File: src/rtl/packet_pkg.sv
// Shared packet-path types and default sizes for the switch and its port sinks.
// Latency: n/a (declarations only).
// Backpressure: n/a (declarations only).
package packet_pkg;

    // Default payload width of a switch packet.
    localparam int PKT_DATA_W = 8;

    // Default number of entries in a port sink FIFO.
    localparam int SINK_DEPTH = 4;

    // Default width of the sink's delivery counters.
    localparam int SINK_CNT_W = 16;

    // FIFO operation for one cycle, formed as {push, pop}.
    typedef enum logic [1:0] {
        FIFO_IDLE = 2'b00,
        FIFO_POP  = 2'b01,
        FIFO_PUSH = 2'b10,
        FIFO_BOTH = 2'b11
    } fifo_op_e;

endpackage

File: src/rtl/sink_fifo.sv
// First-word-fall-through FIFO holding one switch port's packets; head valid the cycle after a push into an empty FIFO.
// Latency: 1 cycle from push to head visible; pop takes effect at the same edge.
// Backpressure: none internally; the caller must only push when not full (or full with a pop) and pop when not empty.
module sink_fifo
    import packet_pkg::*;
#(
    parameter int DATA_W = PKT_DATA_W,
    parameter int DEPTH  = SINK_DEPTH
) (
    input  logic                     clk,
    input  logic                     rst_n,
    input  logic                     push_i,
    input  logic [DATA_W-1:0]        push_dat_i,
    input  logic                     pop_i,
    output logic                     full_o,
    output logic                     empty_o,
    output logic [$clog2(DEPTH):0]   level_o,
    output logic [DATA_W-1:0]        head_o
);

    // DEPTH is a power of two and at least 2, so pointers wrap on their own
    // and the level counter needs exactly one bit more than a pointer.
    localparam int AW = $clog2(DEPTH);
    localparam int LW = AW + 1;

    logic [DATA_W-1:0] mem_q [DEPTH];

    logic [AW-1:0] wr_ptr_q, wr_ptr_d;
    logic [AW-1:0] rd_ptr_q, rd_ptr_d;
    logic [LW-1:0] level_q,  level_d;
    logic          full_q,   full_d;
    logic          empty_q,  empty_d;

    fifo_op_e op;

    // Next-state for pointers, level and the registered full/empty flags.
    always_comb begin
        wr_ptr_d = wr_ptr_q;
        rd_ptr_d = rd_ptr_q;
        level_d  = level_q;
        op       = fifo_op_e'({push_i, pop_i});
        case (op)
            FIFO_PUSH: begin
                wr_ptr_d = wr_ptr_q + AW'(1);
                level_d  = level_q + LW'(1);
            end
            FIFO_POP: begin
                rd_ptr_d = rd_ptr_q + AW'(1);
                level_d  = level_q - LW'(1);
            end
            FIFO_BOTH: begin
                // Occupancy unchanged; both ends advance.
                wr_ptr_d = wr_ptr_q + AW'(1);
                rd_ptr_d = rd_ptr_q + AW'(1);
            end
            default: begin
            end
        endcase
        full_d  = (level_d == LW'(DEPTH));
        empty_d = (level_d == '0);
    end

    // Control state; reset empties the FIFO immediately.
    always_ff @(posedge clk or negedge rst_n) begin
        if (!rst_n) begin
            wr_ptr_q <= '0;
            rd_ptr_q <= '0;
            level_q  <= '0;
            full_q   <= 1'b0;
            empty_q  <= 1'b1;
        end else begin
            wr_ptr_q <= wr_ptr_d;
            rd_ptr_q <= rd_ptr_d;
            level_q  <= level_d;
            full_q   <= full_d;
            empty_q  <= empty_d;
        end
    end

    // Payload storage is deliberately not reset; empty_q masks stale entries.
    always_ff @(posedge clk) begin
        if (push_i) begin
            mem_q[wr_ptr_q] <= push_dat_i;
        end
    end

    // Head is read straight from storage and forced to zero while empty so
    // the output is clean out of reset.
    always_comb begin
        head_o = '0;
        if (!empty_q) begin
            head_o = mem_q[rd_ptr_q];
        end
    end

    assign full_o  = full_q;
    assign empty_o = empty_q;
    assign level_o = level_q;

endmodule

File: src/rtl/switch_port_sink.sv
// Egress sink for one switch port: buffers packets in a FWFT FIFO and counts accepted/dropped packets.
// Latency: 1 cycle from sw_valid_i to rd_valid_o when the FIFO is empty.
// Backpressure: consumer stalls via rd_ready_i; the switch cannot be stalled, so packets arriving at a full FIFO with no pop are dropped.
module switch_port_sink
    import packet_pkg::*;
#(
    parameter int DATA_W = PKT_DATA_W,
    parameter int DEPTH  = SINK_DEPTH,
    parameter int CNT_W  = SINK_CNT_W
) (
    input  logic                     clk,
    input  logic                     rst_n,
    input  logic                     sw_valid_i,
    input  logic [DATA_W-1:0]        sw_data_i,
    output logic                     rd_valid_o,
    output logic [DATA_W-1:0]        rd_data_o,
    input  logic                     rd_ready_i,
    output logic [$clog2(DEPTH):0]   level_o,
    output logic                     full_o,
    output logic                     empty_o,
    output logic [CNT_W-1:0]         rx_count_o,
    output logic [CNT_W-1:0]         drop_count_o,
    output logic                     overflow_o,
    input  logic                     clear_i
);

    localparam logic [CNT_W-1:0] CNT_MAX = {CNT_W{1'b1}};

    logic fifo_full;
    logic fifo_empty;
    logic pop;
    logic push;
    logic drop;

    logic [CNT_W-1:0] rx_cnt_q,   rx_cnt_d;
    logic [CNT_W-1:0] drop_cnt_q, drop_cnt_d;
    logic             ovf_q,      ovf_d;

    // Accept/drop decision: a full FIFO still accepts when the head leaves
    // in the same cycle, since the freed slot is reused at that edge.
    always_comb begin
        pop  = !fifo_empty && rd_ready_i;
        push = sw_valid_i && (!fifo_full || pop);
        drop = sw_valid_i && fifo_full && !pop;
    end

    sink_fifo #(
        .DATA_W (DATA_W),
        .DEPTH  (DEPTH)
    ) u_fifo (
        .clk        (clk),
        .rst_n      (rst_n),
        .push_i     (push),
        .push_dat_i (sw_data_i),
        .pop_i      (pop),
        .full_o     (fifo_full),
        .empty_o    (fifo_empty),
        .level_o    (level_o),
        .head_o     (rd_data_o)
    );

    // Saturating counters and sticky overflow; clear wins over any increment.
    always_comb begin
        rx_cnt_d   = rx_cnt_q;
        drop_cnt_d = drop_cnt_q;
        ovf_d      = ovf_q;
        if (clear_i) begin
            rx_cnt_d   = '0;
            drop_cnt_d = '0;
            ovf_d      = 1'b0;
        end else begin
            if (push && (rx_cnt_q != CNT_MAX)) begin
                rx_cnt_d = rx_cnt_q + CNT_W'(1);
            end
            if (drop && (drop_cnt_q != CNT_MAX)) begin
                drop_cnt_d = drop_cnt_q + CNT_W'(1);
            end
            if (drop) begin
                ovf_d = 1'b1;
            end
        end
    end

    // Counter and flag registers.
    always_ff @(posedge clk or negedge rst_n) begin
        if (!rst_n) begin
            rx_cnt_q   <= '0;
            drop_cnt_q <= '0;
            ovf_q      <= 1'b0;
        end else begin
            rx_cnt_q   <= rx_cnt_d;
            drop_cnt_q <= drop_cnt_d;
            ovf_q      <= ovf_d;
        end
    end

    assign rd_valid_o   = !fifo_empty;
    assign full_o       = fifo_full;
    assign empty_o      = fifo_empty;
    assign rx_count_o   = rx_cnt_q;
    assign drop_count_o = drop_cnt_q;
    assign overflow_o   = ovf_q;

endmodule

File: config.mk
export PLATFORM = ihp-sg13g2
export DESIGN_NAME = switch_port_sink
export DESIGN_NICKNAME = d
export VERILOG_FILES = /design/src/rtl/packet_pkg.sv /design/src/rtl/sink_fifo.sv /design/src/rtl/switch_port_sink.sv
export SDC_FILE = /design/constraint.sdc
export NUM_CORES = 1
export LEC_CHECK = 0
export ABC_AREA = 0
export BUFFER_PORTS_ARGS = -buffer_cell sg13g2_buf_2
export CAP_MARGIN = 20
export CELL_PAD_IN_SITES_DETAIL_PLACEMENT = 0
export CELL_PAD_IN_SITES_GLOBAL_PLACEMENT = 2
export CORE_UTILIZATION = 43
export DETAILED_ROUTE_END_ITERATION = 7
export GPL_ROUTABILITY_DRIVEN = 1
export PLACE_DENSITY = 0.9
export RECOVER_POWER = 25
export SLEW_MARGIN = 10
export SYNTH_ARGS = -nofsm -noshare
export SYNTH_HDL_FRONTEND = slang
export SYNTH_SLANG_ARGS = --single-unit
File: constraint.sdc
create_clock -name clk -period 3.35 [get_ports clk]
set_clock_uncertainty 0.15 [all_clocks]
set_input_delay 0.335 -clock clk [delete_from_list [all_inputs] [get_ports clk]]
set_output_delay 0.335 -clock clk [all_outputs]
set_load 0.02 [all_outputs]
==> run_results.csv, run 1 <==
group,metric,value,unit
setup_path,worstPathCellList,"buf_1 > mux4_1 > and2_1 > buf_2",
timing,drv_fanout,1,
drt,route.metal3.wl,5680,um
timing,relSlewSlack,0.762,
synthesis,netlist_top_cells_area,"dfrbpq_1, mux2_1, mux4_1",
drt,final_antenna_net_count,0,
cts,clock_latency,330,ps
cts,cts.path.max_buffers,2,
cts,htree_levels,4,
power_and_ir_drop,p_sw,0.000650,W
floorplanning,row_count,32,
power_and_ir_drop,clockPowerShare,0.205,
floorplanning,ios,60,
power_and_ir_drop,power_frac_comb,0.237,
synthesis,ys_seq_elements,74,
timing,slew_violations,0,
cts,clock-sinks,74,
floorplanning,die_area,0.0258,sq mm
cts,cts_tree,"built",
synthesis,yosysMostFrequentCell,"dfrbpq_1",
layout,syn_to_final_growth,17.6,%
drt,drt_iter0_drc,149,
drt,drc,0,
synthesis,seq_area_frac_synth,0.535,
place,place_area,0.00754,sq mm
setup_path,reg2reg_slack,1770,ps
cts,clk_pin_slew,30,ps
layout,design_area,0.00797,sq mm
setup_path,crit_family,"buffers and inverters",
floorplanning,start_util,0.447,
setup_path,crit_start,"u_fifo.rd_ptr_q[0]",
drt,viasPerCell,6.07,
drt,wl_per_cell,26.5,um
place,placement.io_buffers,59,
synthesis,synth_area,0.00678,sq mm
synthesis,synth_ff_type,"dfrbpq_1",
setup_path,cp_slowest_stage_delay,360,ps
floorplanning,taps,0,
place,hpwl,9130,um
power_and_ir_drop,internal_power,0.00230,W
power_and_ir_drop,sw_frac_of_total,0.220,
synthesis,synth_top_area_frac,0.535,
power_and_ir_drop,power_frac_seq,0.558,
cts,clk_root_buffer_cell,"buf_4",
timing,period_share,0.567,
global_route,overflow,0,
global_route,antenna_found_initial,0,
drt,wl_metal4,32,um
synthesis,netlist_instances,340,
synthesis,synth.distinct_cells,32,
setup_path,cp-start-kind,"flip-flop",
setup_path,cp_max_fo,8,
global_route,grt_pass1_wl,19900,um
global_route,grt_max_degree,17,
setup_path,path_buf_inv,2,
global_route,grt_util_all_layers,0.0672,
cts,cts_resized,0,
floorplanning,dieWidth,161,um
power_and_ir_drop,powerDensity,370,mW/mm^2
drt,wl_metal2,6460,um
run_status,status,"complete, but fails checks",
setup_path,cp-endpoint,"rd_data_o[3]",
timing,hold_viol,0,
layout,antenna_cells,0,
timing,max_freq,526,MHz
place,place_congestion,0.471,
synthesis,netlist.top_cell.by_area,"dfrbpq_1",
power_and_ir_drop,ir_worst_vdd,6010,uV
setup_path,critPathRequiredTime,2860,ps
floorplanning,die_h,161,um
cts,postCtsSetupBuffers,0,
timing,finalSetupTns,0,ps
timing,period_needed,1900,ps
setup_path,criticalPathCategory,"reg2out",
timing,setup_violations,0,
setup_path,rr_startpoint,"u_fifo.empty_o",
drt,dr.pass1.iters,4,
drt,vias,2793,
layout,fin_nets,469,
cts,cts_buffers,17,
synthesis,synth_warnings,1,
setup_path,cpMaxStageDelayCell,"buf_1",
timing,hold_ws,70.1,ps
floorplanning,coreArea,0.0152,sq mm
setup_path,worstSetupPathDepth,4,
synthesis,synth_common_cells,"dfrbpq_1, mux2_1, inv_1, a21oi_1, and2_1",
layout,drive_above_1_share,0.180,
hold_path,hold_path.class,"in2reg",
synthesis,avgSynthCellArea,19.9,sq um
setup_path,worst_setup_path_end_kind,"primary output",
global_route,grt_pass1_vias,3088,
setup_path,r2r-end,"rx_count_o[12]",
timing,worst_pin_slew,598,ps
drt,wl,12200,um
run_status,failed_checks,"max-fanout violations",
power_and_ir_drop,leakage,487,nW
flow_run,maxCapViolCount,0,
setup_path,rr_worst_depth,6,
timing,rsz0062_at_grt,"false",
setup_path,worstPathArrival,1420,ps
kinds of logic (layout without fill, tap and decap cells):
family	Yosys count	after routing	share of synthesized area
DFF	74	74	0.535
AOI/OAI and AO/OA	45	45	0.0709
muxes	52	52	0.163
other	1	32	0.00107
and+or+nand+nor	125	125	0.179
xor gates and xnor gates	5	5	0.0107
buffers and inverters	38	127	0.0409
worst min-delay path by stage:
stage / start / to / slack [ps] / cells past startpoint
final: sw_data_i[4] / u_fifo.mem_q[1][4] / 70 / 2
after global routing: sw_data_i[4] / u_fifo.mem_q[3][4] / 40 / 2
after CTS: rst_n / drop_count_o[9] / 40 / 1
after detailed placement: u_fifo.rd_ptr_q[0] / u_fifo.rd_ptr_q[0] / 140 / 1
after global placement: u_fifo.rd_ptr_q[0] / u_fifo.rd_ptr_q[0] / 130 / 1
after floorplan: u_fifo.mem_q[0][0] / u_fifo.mem_q[0][0] / 150 / 1
layout make-up:
type                    instances  area (sq um)
multi-input cells             227          2870
fillers                       858          7180
clock buffers                  17           392
repair buffers                 80           695
flip-flops and latches         74          3630
clock inverters                 6          32.7
tie cells                      32           232
inverters                      24           131
power by group through the flow:
| stage | Sequential [W] | Combinational (W) | Clock, W |
|---|---|---|---|
| after global routing | 0.00167 | 0.000761 | 0.000662 |
| after global placement | 0.00166 | 0.000697 | 0 |
| after detailed placement | 0.00166 | 0.000704 | 0 |
| after CTS | 0.00165 | 0.000711 | 0.000619 |
| after floorplan | 0.00164 | 0.000518 | 0 |
| final | 0.00165 | 0.000699 | 0.000605 |
layout by cell type (no fill, tap or decap), drive strengths merged:
| cell type | instances |
|---|---|
| buf | 96 |
| dfrbpq | 74 |
| mux2 | 44 |
| tiehi | 32 |
| inv | 30 |
| a21oi | 25 |
| and2 | 18 |
| nand3 | 17 |
| nor2 | 17 |
| nand4 | 16 |
| nor3 | 14 |
| nand2 | 12 |
| nor2b | 10 |
| nor4 | 9 |
| mux4 | 8 |
| a221oi | 7 |
| a21o | 6 |
| o21ai | 6 |
| xnor2 | 5 |
| and3 | 4 |
| and4 | 4 |
| nand2b | 2 |
| a22oi | 1 |
| nand3b | 1 |
| or2 | 1 |
| dlygate4sd3 | 1 |
metal layers:
metal | global-route usage | part of all wire | up-vias
Metal1 | - | - | 1506
Metal2 | 0.163 | 0.53 | 1278
Metal3 | 0.111 | 0.47 | 9
Metal4 | 0 | 0.0026 | 0
Metal5 | 0 | 0 | -
per-stage QoR:
step                total power [W]  std cells  setup slack (ps)  utilization
global route                0.00310        460              1360        0.526
global placement            0.00236        436              1720        0.497
CTS                         0.00298        460              1430        0.527
finish                      0.00295        460              1450        0.526
detailed placement          0.00237        436              1700        0.497
floorplan                   0.00216        371              2020            -
registers in the layout (all words and copies together) (netlist names):
| name | count |
|---|---|
| overflow_o | 1 |
| u_fifo.wr_ptr_q | 2 |
| u_fifo.full_o | 1 |
| u_fifo.empty_o | 1 |
| u_fifo.mem_q | 32 |
| drop_count_o | 16 |
| u_fifo.level_o | 3 |
| u_fifo.rd_ptr_q | 2 |
| rx_count_o | 16 |
worst register-to-register path: stages (launching register included):
cell and delay [ps]:
dfrbpq_1 250, nand2_1 140, buf_1 180, a21oi_2 180, buf_1 220, nand4_1 140, a221oi_1 180
timing repair:
action	CTS	global route
endpoints found under the hold margin	1	0
hold buffers	1	0
setup endpoints to repair	0	0
(Power assumes the default switching activity.)
==> run 2, diff against run 1 <==
CORE_UTILIZATION = 36   (was 43)
PLACE_DENSITY = 0.81   (was 0.9)
clock period = 1.7 ns   (was 3.35 ns; I/O delays follow)
==> run_results.csv, run 2 (same netlist as run 1, synthesis figures left out) <==
group,metric,value,unit
cts,clk_pin_slew,30,ps
hold_path,hold_path.class,"reg2reg",
global_route,grt_pass1_wl,20100,um
run_status,status,"complete, but fails checks",
setup_path,critPathRequiredTime,1760,ps
global_route,grt_pass1_vias,3126,
setup_path,worst_setup_path_end_kind,"flip-flop",
setup_path,path_buf_inv,4,
timing,setup_violations,0,
setup_path,cp_max_fo,6,
drt,final_antenna_net_count,0,
drt,viasPerCell,6.06,
setup_path,cp-start-kind,"primary input",
layout,fin_nets,487,
cts,clock-sinks,74,
setup_path,criticalPathCategory,"in2reg",
drt,wl,12400,um
timing,rsz0062_at_grt,"false",
global_route,grt_max_degree,17,
timing,period_share,0.900,
floorplanning,dieWidth,172,um
floorplanning,ios,60,
floorplanning,coreArea,0.0181,sq mm
setup_path,cp_slowest_stage_delay,360,ps
setup_path,reg2reg_slack,220,ps
power_and_ir_drop,powerDensity,710,mW/mm^2
timing,slew_violations,0,
layout,antenna_cells,0,
timing,relSlewSlack,0.859,
setup_path,cpMaxStageDelayCell,"dlygate4sd3_1",
cts,cts_buffers,17,
cts,postCtsSetupBuffers,0,
layout,drive_above_1_share,0.163,
layout,nFillCells,1086,
floorplanning,start_util,0.375,
setup_path,worstPathArrival,1590,ps
floorplanning,die_area,0.0297,sq mm
layout,largest_reg_flops,32,
floorplanning,taps,0,
global_route,metal2_usage,0.144,
drt,drc,0,
drt,drt_iter0_drc,186,
cts,htree_levels,4,
cts,cts.path.max_buffers,2,
place,placement.io_buffers,59,
timing,max_freq,653,MHz
timing,worst_pin_slew,354,ps
layout,regMostFlops,"u_fifo.mem_q",
place,post-place-ws,271,ps
global_route,top_usage_layer,"Metal2",
cts,cts_tree,"built",
place,place_congestion,0.491,
setup_path,worstPathCellList,"dlygate4sd3_1 > buf_2 > nand2_1 > buf_1 > nand2_1 > buf_1 > nor4_1 > mux2_1",
power_and_ir_drop,leakage,659,nW
cts,clk_root_buffer_cell,"buf_4",
flow_run,maxCapViolCount,0,
layout,layout_commonest_cell,"dfrbpq_1",
drt,wl_per_cell,26.0,um
place,hpwl,9490,um
drt,vias,2898,
timing,drv_fanout,1,
cts,clock_latency,330,ps
power_and_ir_drop,ir_worst_vdd,6810,uV
global_route,grt_util_all_layers,0.0598,
drt,dr.pass1.iters,4,
global_route,use_metal4,0,
run_status,failed_checks,"max-fanout violations",
layout,layout_common_cells,"dfrbpq_1, buf_2, mux2_1, buf_1, tiehi",
floorplanning,row_count,35,
floorplanning,die_h,172,um
timing,finalSetupTns,0,ps
layout,syn_to_final_growth,20.9,%
power_and_ir_drop,power.total,0.00582,W
timing,hold_viol,0,
timing,setup_slack,169,ps
global_route,overflow,0,
global_route,grt_use_metal3,0.0999,
setup_path,crit_family,"buffers and inverters",
global_route,antenna_found_initial,0,
timing,period_needed,1530,ps
==> run 2: stage by stage <==
stage	util	hold slack (ps)	instance area [sq um]	instances
finish	0.453	161	8200	478
global route	0.453	177	8200	478
CTS	0.455	168	8230	478
detailed placement	0.420	157	7610	443
global placement	0.420	156	7610	443
floorplan	-	117	7010	371
==> run 2: path summary, 6_finish.rpt <==
path	cells after the start	startpoint	endpoint
worst max-delay path	8	rd_ready_i	drop_count_o[7]
worst min-delay path	2	overflow_o	overflow_o
worst max register to register	6	u_fifo.empty_o	drop_count_o[7]
worst min register to register	2	overflow_o	overflow_o
max in group asynchronous	4	rst_n	u_fifo.full_o
min in group asynchronous	2	rst_n	drop_count_o[5]
==> run 2: layout make-up <==
type | count | area (sq um) | share of cell area
sequential | 74 | 3630 | 0.442
inverter | 24 | 131 | 0.0159
tie | 32 | 232 | 0.0283
clock inverter | 6 | 32.7 | 0.00398
clock buffer | 17 | 392 | 0.0478
timing repair buffer | 98 | 922 | 0.112
multi-input combinational | 227 | 2860 | 0.349
==> run 2: worst reg2reg max path: cells and delay by family (launching register included) <==
kind	cells	stage delay, ps
AND/OR/NAND/NOR	3	490
buffers and inverters	2	320
flip-flops	1	210
multiplexers	1	210
==> run 2: routing by layer <==
layer	up-vias	part of all wire	wire, um
Metal1	1536	-	-
Metal2	1334	0.53	6620
Metal3	28	0.46	5700
Metal4	0	0.0082	102
Metal5	-	0	0
==> run 2: repair_timing <==
item,in CTS,in global routing
resized for setup,0,1
hold buffers,12,0
endpoints found under the hold margin,38,0
endpoints found under the setup margin,0,4
==> run 2: power by group <==
part           internal [W]  switching, W
sequential          0.00304      0.000228
clock              0.000718      0.000455
combinational      0.000793      0.000585
total               0.00455       0.00127
==> run 3, diff against run 2 <==
ABC_CLOCK_PERIOD_IN_PS = 2000   (was unset)
CORE_UTILIZATION = 43   (was 36)
PLACE_DENSITY = 0.9   (was 0.81)
clock period = 2 ns   (was 1.7 ns; I/O delays follow)
==> run_results.csv, run 3 (same netlist as run 1, synthesis figures left out) <==
group,metric,value,unit
layout,drive_above_1_share,0.186,
power_and_ir_drop,leakage,483,nW
power_and_ir_drop,clockPowerShare,0.203,
layout,layout_commonest_cell,"dfrbpq_1",
drt,wl,12100,um
floorplanning,taps,0,
cts,htree_levels,4,
power_and_ir_drop,power_frac_seq,0.561,
setup_path,worstPathArrival,1360,ps
timing,setup_violations,0,
timing,setup_slack,292,ps
power_and_ir_drop,powerDensity,610,mW/mm^2
global_route,antenna_found_initial,0,
power_and_ir_drop,power_frac_comb,0.236,
drt,drc,0,
timing,period_needed,1710,ps
drt,viasPerCell,5.92,
power_and_ir_drop,sw_frac_of_total,0.220,
cts,postCtsSetupBuffers,0,
hold_path,hold_path.class,"in2reg",
timing,hold_viol,0,
cts,clock_latency,330,ps
setup_path,critPathRequiredTime,1650,ps
run_status,status,"complete, but fails checks",
floorplanning,dieWidth,161,um
drt,vias,2778,
layout,utilization,0.536,
setup_path,cpMaxStageDelayCell,"dfrbpq_1",
layout,regMostFlops,"u_fifo.mem_q",
place,place_area,0.00755,sq mm
timing,finalSetupTns,0,ps
cts,clk_root_buffer_cell,"buf_4",
drt,final_antenna_net_count,0,
place,post-place-ws,550,ps
setup_path,crit_top_cell,"buf_2",
drt,dr.pass1.iters,5,
run_status,failed_checks,"max-fanout violations",
timing,relSlewSlack,0.812,
cts,clock-sinks,74,
global_route,overflow,0,
global_route,grt_pass1_wl,19300,um
setup_path,crit_family,"flip-flops",
timing,rsz0062_at_grt,"false",
floorplanning,row_count,32,
layout,ff_latch_area,0.00363,sq mm
flow_run,maxCapViolCount,0,
layout,syn_to_final_growth,19.8,%
floorplanning,ios,60,
setup_path,criticalPathCategory,"reg2out",
setup_path,worst_setup_path_end_kind,"primary output",
drt,wl_per_cell,25.7,um
timing,slew_violations,0,
timing,worst_pin_slew,470,ps
setup_path,cp_slowest_stage_delay,360,ps
drt,drt_iter0_drc,169,
cts,clk_pin_slew,30,ps
timing,max_freq,585,MHz
power_and_ir_drop,power.total,0.00495,W
place,placement.io_buffers,59,
floorplanning,coreArea,0.0152,sq mm
floorplanning,start_util,0.447,
global_route,grt_util_all_layers,0.0657,
cts,cts.path.max_buffers,2,
setup_path,cp_max_fo,7,
layout,fin_nets,478,
layout,design_area,0.00812,sq mm
floorplanning,die_area,0.0258,sq mm
power_and_ir_drop,internal_power,0.00386,W
place,hpwl,9100,um
cts,cts_resized,0,
setup_path,worstPathCellList,"buf_2 > mux4_1 > and2_1 > buf_2",
floorplanning,die_h,161,um
layout,multiInputGateArea,0.00287,sq mm
cts,cts_tree,"built",
power_and_ir_drop,ir_worst_vdd,12400,uV
global_route,grt_max_degree,17,
place,place_congestion,0.472,
timing,drv_fanout,1,
global_route,grt_pass1_vias,2984,
layout,nFillCells,845,
timing,period_share,0.854,
layout,antenna_cells,0,
layout,largest_reg_flops,32,
setup_path,path_buf_inv,2,
setup_path,cp-start-kind,"flip-flop",
power_and_ir_drop,p_sw,0.00109,W
layout,layout_common_cells,"dfrbpq_1, buf_2, mux2_1, tiehi, inv_1",
cts,cts_buffers,17,
-- run 3: cell type report --
cell class | instances | area share
flip-flops and latches | 74 | 0.446
multi-input cells | 227 | 0.353
repair buffers | 89 | 0.103
clock buffers | 17 | 0.0483
tie cells | 32 | 0.0286
inverters | 24 | 0.0161
clock inverters | 6 | 0.00402
-- run 3: path summary, 6_finish.rpt --
kind	depth (start not counted)	to	start	slack [ps]
worst max-delay path	4	rd_data_o[2]	u_fifo.rd_ptr_q[0]	290
worst min-delay path	4	u_fifo.rd_ptr_q[1]	rd_ready_i	30
worst max register to register	4	u_fifo.mem_q[0][4]	u_fifo.empty_o	550
worst min register to register	2	overflow_o	overflow_o	160
max in group asynchronous	3	rx_count_o[3]	rst_n	1270
min in group asynchronous	2	drop_count_o[9]	rst_n	120
-- run 3: worst min-delay path, cell delays in order --
cell     delay (ps)
buf_2            70
and2_1          100
nand2_1          60
xnor2_1          50
-- run 3: timing repair --
item | CTS | global route
hold buffers | 9 | 0
endpoints found under the setup margin | 0 | 0
endpoints found under the hold margin | 36 | 0
-- run 3: per-layer routing --
layer | GRT usage | wire (um) | vias to the layer above
Metal5 | 0 | 0 | -
Metal4 | 0 | 84 | 0
Metal3 | 0.104 | 5360 | 23
Metal2 | 0.166 | 6620 | 1232
Metal1 | - | - | 1523
-- run 3: metrics by stage --
stage	instances	hold WS, ps
3_3_place_gp	437	159
3_5_place_dp	437	155
2_1_floorplan	371	147
6_report	469	33.9
4_1_cts	469	26.7
5_1_grt	469	21.7
-- run 3: power groups by stage --
stage | clock network (W) | logic (W) | registers (W)
4_1_cts | 0.00103 | 0.00119 | 0.00278
2_1_floorplan | 0 | 0.000867 | 0.00274
3_3_place_gp | 0 | 0.00116 | 0.00279
6_report | 0.00101 | 0.00117 | 0.00278
5_1_grt | 0.00110 | 0.00128 | 0.00281
3_5_place_dp | 0 | 0.00117 | 0.00280
